### src/rtl/i_arb4_wrr.sv
// i_arb4_wrr: packet-granular weighted round-robin arbiter for a 4:1 merge.
// A grant is held from the header beat to the last beat of a packet, and a
// port may keep the grant for up to weight[p] consecutive packets per turn.
// Optional stall watchdog: define I_ARB4_WRR_WDOG_EN to build it; otherwise
// o_wdog_err is tied low.
module i_arb4_wrr #(
    parameter int W_BITS         = 4,
    parameter int DEFAULT_WEIGHT = 1,
    parameter int WDOG_CYCLES    = 1024
) (
    input  logic              i_clk,
    input  logic              i_rst_n,
    input  logic [3:0]        i_req,
    input  logic              i_beat_fire,
    input  logic              i_beat_last,
    output logic [3:0]        o_grant,
    output logic [1:0]        o_grant_id,
    output logic              o_grant_valid,
    input  logic              i_cfg_we,
    input  logic [1:0]        i_cfg_port,
    input  logic [W_BITS-1:0] i_cfg_weight,
    output logic              o_wdog_err
);

    typedef enum logic {ST_IDLE, ST_GRANT} state_t;

    state_t            r_state;
    logic [3:0]        r_grant;
    logic [1:0]        r_grant_id;
    logic [1:0]        r_rr_ptr;
    logic [W_BITS-1:0] r_credit;
    logic [W_BITS-1:0] r_weight [4];

    logic [3:0]        w_elig;
    logic              w_pick_vld;
    logic [1:0]        w_pick_id;
    logic [1:0]        w_idx;
    logic [W_BITS-1:0] w_credit_next;

    // Ports with a zero weight are masked out of arbitration entirely.
    always_comb begin
        w_elig = '0;
        for (int i = 0; i < 4; i++) begin
            w_elig[i] = i_req[i] & (r_weight[i] != '0);
        end
    end

    // First eligible port searching from r_rr_ptr upward; walking the offsets
    // from farthest to nearest lets the nearest hit overwrite the others.
    always_comb begin
        w_pick_vld = 1'b0;
        w_pick_id  = r_rr_ptr;
        w_idx      = r_rr_ptr;
        for (int k = 3; k >= 0; k--) begin
            w_idx = r_rr_ptr + 2'(k);
            if (w_elig[w_idx]) begin
                w_pick_vld = 1'b1;
                w_pick_id  = w_idx;
            end
        end
    end

    assign w_credit_next = r_credit - 1'b1;

    // Weight table; a write only matters at the next credit load.
    always_ff @(posedge i_clk or negedge i_rst_n) begin
        if (!i_rst_n) begin
            for (int i = 0; i < 4; i++) r_weight[i] <= W_BITS'(DEFAULT_WEIGHT);
        end else if (i_cfg_we) begin
            r_weight[i_cfg_port] <= i_cfg_weight;
        end
    end

    // Arbitration FSM: grant, id, credit and round-robin pointer are all
    // registered here, so the grant cannot glitch mid-packet.
    always_ff @(posedge i_clk or negedge i_rst_n) begin
        if (!i_rst_n) begin
            r_state    <= ST_IDLE;
            r_grant    <= '0;
            r_grant_id <= '0;
            r_rr_ptr   <= '0;
            r_credit   <= '0;
        end else begin
            case (r_state)
                ST_IDLE: begin
                    if (w_pick_vld) begin
                        r_grant    <= 4'b0001 << w_pick_id;
                        r_grant_id <= w_pick_id;
                        r_credit   <= r_weight[w_pick_id];
                        r_state    <= ST_GRANT;
                    end
                end
                ST_GRANT: begin
                    if (i_beat_fire && i_beat_last) begin
                        if ((w_credit_next != '0) && i_req[r_grant_id]) begin
                            r_credit <= w_credit_next;
                        end else begin
                            r_grant  <= '0;
                            r_rr_ptr <= r_grant_id + 2'd1;
                            r_state  <= ST_IDLE;
                        end
                    end
                end
                default: r_state <= ST_IDLE;
            endcase
        end
    end

    assign o_grant       = r_grant;
    assign o_grant_id    = r_grant_id;
    assign o_grant_valid = |r_grant;

`ifdef I_ARB4_WRR_WDOG_EN
    localparam int WD_W = $clog2(WDOG_CYCLES + 1);

    logic [WD_W-1:0] r_wd_cnt;
    logic            r_wdog_err;

    // Count consecutive stalled GRANT cycles; flag sticks until reset.
    always_ff @(posedge i_clk or negedge i_rst_n) begin
        if (!i_rst_n) begin
            r_wd_cnt   <= '0;
            r_wdog_err <= 1'b0;
        end else if (r_state == ST_GRANT && !i_beat_fire) begin
            if (r_wd_cnt != WD_W'(WDOG_CYCLES)) r_wd_cnt <= r_wd_cnt + 1'b1;
            if (r_wd_cnt == WD_W'(WDOG_CYCLES - 1)) r_wdog_err <= 1'b1;
        end else begin
            r_wd_cnt <= '0;
        end
    end

    assign o_wdog_err = r_wdog_err;
`else
    assign o_wdog_err = 1'b0;
`endif

endmodule
### config.mk
export PLATFORM = asap7
export DESIGN_NAME = i_arb4_wrr
export DESIGN_NICKNAME = d
export VERILOG_FILES = /design/src/rtl/i_arb4_wrr.sv
export SDC_FILE = /design/constraint.sdc
export NUM_CORES = 1
export LEC_CHECK = 0
export ABC_CLOCK_PERIOD_IN_PS = 670
export BUFFER_PORTS_ARGS = -buffer_cell BUFx2_ASAP7_75t_R
export CORE_MARGIN = 1
export CORE_UTILIZATION = 59
export CORNER = WC
export CTS_CLUSTER_DIAMETER = 20
export DETAILED_ROUTE_END_ITERATION = 8
export PLACE_DENSITY_LB_ADDON = 0.12
export SLEW_MARGIN = 40
export SYNTH_ARGS = -nofsm -noshare
export SYNTH_HDL_FRONTEND = slang
export SYNTH_SLANG_ARGS = --single-unit
### constraint.sdc
# times in ps, capacitances in fF
create_clock -name i_clk -period 670 [get_ports i_clk]
set_input_delay 33.5 -clock i_clk [delete_from_list [all_inputs] [get_ports i_clk]]
set_output_delay 33.5 -clock i_clk [all_outputs]
set_load 1 [all_outputs]
## Yosys cells after proc, flatten, opt, wreduce, memory -nomap -nowiden

Index checks and enable logic that the tools add are counted.

| cells by class | value |
|---|---|
| add/subtract/negate cells | 5 |
| $lt $le $gt $ge | 8 |
| equal/unequal tests | 4 |
| shift-type cells | 1 |
| multiplexer cells | 36 |
| bitwise gates (word level) | 8 |
| reductions and logical operators | 13 |

Operators by type and width:

| operator | number |
|---|---|
| 4-bit 2-to-1 mux | 9 |
| 4-bit nonzero test | 5 |
| 16-bit bitwise mux | 1 |
| 4-bit case mux with 2 select lines | 2 |
| 2-bit by 3-bit less-than comparator with 1-bit output (second input constant) | 5 |
| 1-bit 2-to-1 mux | 12 |
| 1-bit binary-select mux with 2-bit select | 5 |
| 3-bit AND reduction | 3 |
| 4-bit binary-select mux with 2-bit select | 1 |
| 4-bit demux with 2-bit select | 1 |
| 2-bit 2-to-1 mux | 4 |
| 3-bit greater-or-equal comparator (second input constant) | 2 |
| 2-bit NOT with 3-bit output | 2 |
| 2-bit by 1-bit adder with 2-bit output (second input constant) | 2 |
| 2-bit adder (second input constant) | 2 |
| 1-bit bitwise AND | 4 |
| 2-bit by 1-bit inequality test with 1-bit output (second input constant) | 2 |
| 2-bit inequality test (second input constant) | 2 |
| 4-bit OR reduction | 1 |
| 1-bit by 2-bit left shift with 4-bit output (first input constant) | 1 |
| 4-bit by 1-bit subtractor with 4-bit output (second input constant) | 1 |
| 1-bit logical AND | 3 |
| 3-bit by 1-bit less-than comparator with 1-bit output (second input constant) | 1 |
| 1-bit NOT | 2 |
| 2 further kinds | 2 |

| storage, ports and cells | value |
|---|---|
| flip-flop bits (word level) | 29 |
| logic and storage cells | 84 |

## Longest topological paths before layout

| depth | value |
|---|---|
| word-level depth | 14 |
| gate-level depth with buffers | 9 |

## Least setup slack after synthesis

OpenSTA, ideal clock, no wires.

| timing | value |
|---|---|
| path kind | reg2reg |
| from | reg r_weight[12] (netlist name) |
| to | reg r_credit[1] |
| library setup time | 33.3 ps |
| data arrival time | 458.3 ps |
| required time | 636.7 ps |
| path slack | 178.5 ps |
| cell stages (with the launch flop) | 9 |
| cells stage by stage | DFFASRHQNx1 > AND4x2 > OA22x2 > AO221x1 > AND3x1 > AND2x2 > AO221x1 > OA211x2 > BUFx2 |

| between the ends | value |
|---|---|
| cells in the longest elaborated chain, start to end | 14 |

Ends and longest elaborated chain:

| what | RTL line | RTL |
|---|---|---|
| start: declaration | 32 | `logic [W_BITS-1:0] r_weight [4];` |
| start signal: indexed assignment | 70 | `r_weight[i_cfg_port] <= i_cfg_weight;` |
| 4-bit nonzero test (*) | 44 | `w_elig[i] = i_req[i] & (r_weight[i] != '0);` |
| 1-bit bitwise AND (*) | 44 |  |
| 1-bit binary-select mux with 2-bit select | 56 | `if (w_elig[w_idx]) begin` |
| 1-bit 2-to-1 mux (not written as such) | 56 |  |
| 2-bit 2-to-1 mux (4 in a row) | 56 |  |
| 2-bit NOT with 3-bit output (not written as such) | 89 | `r_credit <= r_weight[w_pick_id];` |
| 4-bit binary-select mux with 2-bit select | 89 |  |
| 4-bit 2-to-1 mux (not written as such) (2 in a row) | 89 |  |
| 4-bit 2-to-1 mux | 86 | `if (w_pick_vld) begin` |
| 4-bit case mux with 2 select lines | 84 | `case (r_state)` |
| end signal: assignment | 89 |  |
| end signal: assignment | 96 | `r_credit <= w_credit_next;` |
| end: declaration | 31 | `logic [W_BITS-1:0] r_credit;` |

Every way passes the cells marked *; elsewhere a longest branch is shown, timed or not. The select of a mux whose other input is x is not followed.
A chain may end at the register's enable or synchronous reset.

## Worst setup path after layout

| timing | value |
|---|---|
| from | reg r_weight[7] (netlist name) |
| to | reg r_credit[1] |

Same word-level chain as after synthesis.

==> results.sh <==
export IMPL_outcome="finished clean"
export IMPL_grt_max_degree=17
export IMPL_period_minus_slack_ps=515
export IMPL_synth_cell_types=35
export IMPL_ys_seq_area_frac=0.413
export IMPL_hp_class="primary input to async pin"
export IMPL_cts_tree="built"
export IMPL_boundaryPins=23
export IMPL_layout_drive_gt1_share=0.293
export IMPL_routed_wirelength_um=498
export IMPL_clk_latency_ps=76
export IMPL_fp_dieArea_um2=76.0
export IMPL_r2r_cells=7
export IMPL_worstPathRequired_ps=718
export IMPL_initial_core_util=0.619
export IMPL_syn_area_per_cell_um2=0.137
export IMPL_cts_root_buf="BUFx2"
export IMPL_setup_viol=0
export IMPL_syn_to_final_growth_pct=16.7
export IMPL_maxSlewViolCount=0
export IMPL_finClkSkew_ps=7.36
export IMPL_power_density_nw_per_um2=5900
export IMPL_dr_wl_m3_um=272
export IMPL_power_internal_w=0.000110
export IMPL_cp_start_kind="flop"
export IMPL_coreArea_um2=43.0
export IMPL_switching_share=0.397
export IMPL_worst_slack_ps=155
export IMPL_numCtsBuffers=5
export IMPL_die_height_um=8.72
export IMPL_pre_cts_slack_ps=167
export IMPL_total_power_w=0.000183
export IMPL_fp_row_count=24
export IMPL_via_per_inst=6.55
export IMPL_relSlewSlack=0.635
export IMPL_clock_sinks=29
export IMPL_cap_violations=0
export IMPL_drt_pass1_iter_count=3
export IMPL_dr_wl_m4_um=41
export IMPL_grt_pass1_wl_um=856
export IMPL_power_switching_w=0.0000729
export IMPL_ys_async_sr_fraction=1.00
export IMPL_diodes=0
export IMPL_power_leakage_nw=261
export IMPL_ctsHtreeMaxLevel=2
export IMPL_hpwl_um=406
export IMPL_rsz0062_at_grt="false"
export IMPL_clkPwrFrac=0.138
export IMPL_hold_viol=0
export IMPL_nNetsFinal=263
export IMPL_drt_iter0_drc=32
export IMPL_clock_path_buffers=2
export IMPL_worstSetupEndpointType="flop"
export IMPL_period_share=0.769
export IMPL_hold_ws_ps=13.6
export IMPL_vdd_drop_max_mv=1.42
export IMPL_grt_overflow=0
export IMPL_r2r_slack_ps=155
export IMPL_max_freq_ghz=1.94
export IMPL_grt_pass1_vias=1862
export IMPL_detail_route_antenna_nets=0
export IMPL_synth_seq_cells=29
export IMPL_r2r_end="r_credit[1]"
export IMPL_io_buffers=21
export IMPL_fillerInstances=229
export IMPL_tns_ps=0
export IMPL_pwr_share_seq=0.362
export IMPL_path_max_fanout=16
export IMPL_route_detailed_drc=0
export IMPL_die_x_um=8.72
export IMPL_cp_arrival_ps=563
export IMPL_syn_inst=195
export IMPL_tightestPinTransition_ps=117
export IMPL_vias=1945
export IMPL_clk_pin_slew_ps=45
export IMPL_m2_length_um=167
export IMPL_yosys_warnings=1
export IMPL_comb_power_share=0.500
export IMPL_track_usage=0.0871
export IMPL_r2r_start="r_weight[7]"
export IMPL_ys_flop_type="DFFASRHQNx1"
export IMPL_routabilityCongestion=0.540
export IMPL_syn_area_um2=26.6
export IMPL_routedWlPerCell_um=1.68
export IMPL_top_layer="M5"
export IMPL_path_class="flop to flop"
==> routing by layer <==
layer	GRT usage	vias to the layer above
M7	0	-
M3	0.190	118
M6	0	0
M4	0.0290	21
M5	0.0309	0
M2	0.172	1062
M1	-	744
==> layout make-up <==
cell class	count	area (um2)	area share
Sequential cell	29	11.0	0.354
Clock inverter	2	0.160	0.00516
Clock buffer	6	0.539	0.0174
Inverter	29	1.30	0.0417
Tap cell	48	1.40	0.0450
Multi-Input combinational cell	123	13.0	0.420
Tie cell	30	1.31	0.0422
Timing Repair Buffer	30	2.33	0.0750
==> cells in the mapped netlist, drive strengths merged, types with 3 or more instances <==
library cell / instances / share of area
OAI21: 5 / 0.022
OA21: 9 / 0.034
OR4: 3 / 0.011
NOR2: 19 / 0.065
OR2: 5 / 0.016
AND4: 9 / 0.035
OR3: 4 / 0.013
OA211: 6 / 0.026
AOI21: 3 / 0.013
AND3: 8 / 0.026
INV: 29 / 0.049
AND2: 3 / 0.0099
AO21: 16 / 0.053
BUF: 12 / 0.045
DFFASRHQN: 29 / 0.41
NAND2: 12 / 0.039
AO221: 4 / 0.022
AO22: 4 / 0.020
==> stage by stage <==
stage          utilization  instance area, um2  instances
2_1_floorplan            -                27.9        223
3_3_place_gp         0.687                29.6        280
3_5_place_dp         0.694                29.9        282
4_1_cts              0.722                31.1        297
5_1_grt              0.722                31.1        297
6_report             0.722                31.1        297
==> repair_timing <==
item / CTS / global route
hold buffers: 7 / 0
setup buffers: 0 / 0
gates resized for setup: 0 / 0
hold endpoints to repair: 24 / 0
==> placed cells by master, fill, tap and decap left out, types with 4 or more instances in the layout <==
cell,Yosys,layout
INVx1,27,27
OR3x1,4,4
TIEHIx1,1,29
AO221x1,4,4
OA211x2,6,6
NAND2x1,12,12
NOR2x1,18,18
AO22x1,4,4
OA21x2,9,9
OAI21x1,5,5
AND3x1,8,8
OR2x2,5,5
BUFx2,9,33
AO21x1,16,16
DFFASRHQNx1,29,29
AND4x1,8,8
==> worst max-delay path by stage <==
| stage | start | to | slack, ps | cells after the start |
|---|---|---|---|---|
| 5_1_grt | r_weight[7] | r_credit[1] | 145 | 7 |
| 4_1_cts | r_weight[7] | r_credit[1] | 159 | 7 |
| 3_5_place_dp | r_weight[7] | r_credit[1] | 167 | 7 |
| 2_1_floorplan | r_weight[12] | r_credit[1] | 178 | 8 |
| 3_3_place_gp | r_weight[7] | r_credit[1] | 174 | 7 |
| 6_report | r_weight[7] | r_credit[1] | 155 | 7 |
==> critical path, cell delays in order (launching register included) <==
cell and delay [ps]:
DFFASRHQNx1 112, AND4x1 65, NOR2x1 30, AO22x1 45, AO222x2 109, NOR2x2 39
AO221x1 48, OA211x2 38
==> sequential cells by signal, summed over array words and instances (netlist names) <==
name	flops
o_grant_id	2
r_weight	16
r_credit	4
r_rr_ptr	2
o_grant	4
r_state	1
==> power groups by stage <==
stage / clock network (W) / logic, W / registers [W]
2_1_floorplan: 0 / 0.0000850 / 0.0000648
3_3_place_gp: 0 / 0.0000885 / 0.0000666
3_5_place_dp: 0 / 0.0000909 / 0.0000672
4_1_cts: 0.0000255 / 0.0000917 / 0.0000662
5_1_grt: 0.0000268 / 0.0000959 / 0.0000671
6_report: 0.0000253 / 0.0000916 / 0.0000663
==> cells by family (layout without fill, tap and decap cells) <==
family / Yosys count / after routing / share of synthesized area
xor gates and xnor gates: 1 / 1 / 0.00602
and+or+nand+nor: 66 / 66 / 0.239
DFF: 29 / 29 / 0.413
buffers and inverters: 41 / 67 / 0.0941
other: 2 / 30 / 0.00328
AOI/OAI and AO/OA: 56 / 56 / 0.245
No activity file was read; power rests on OpenSTA's default activity.
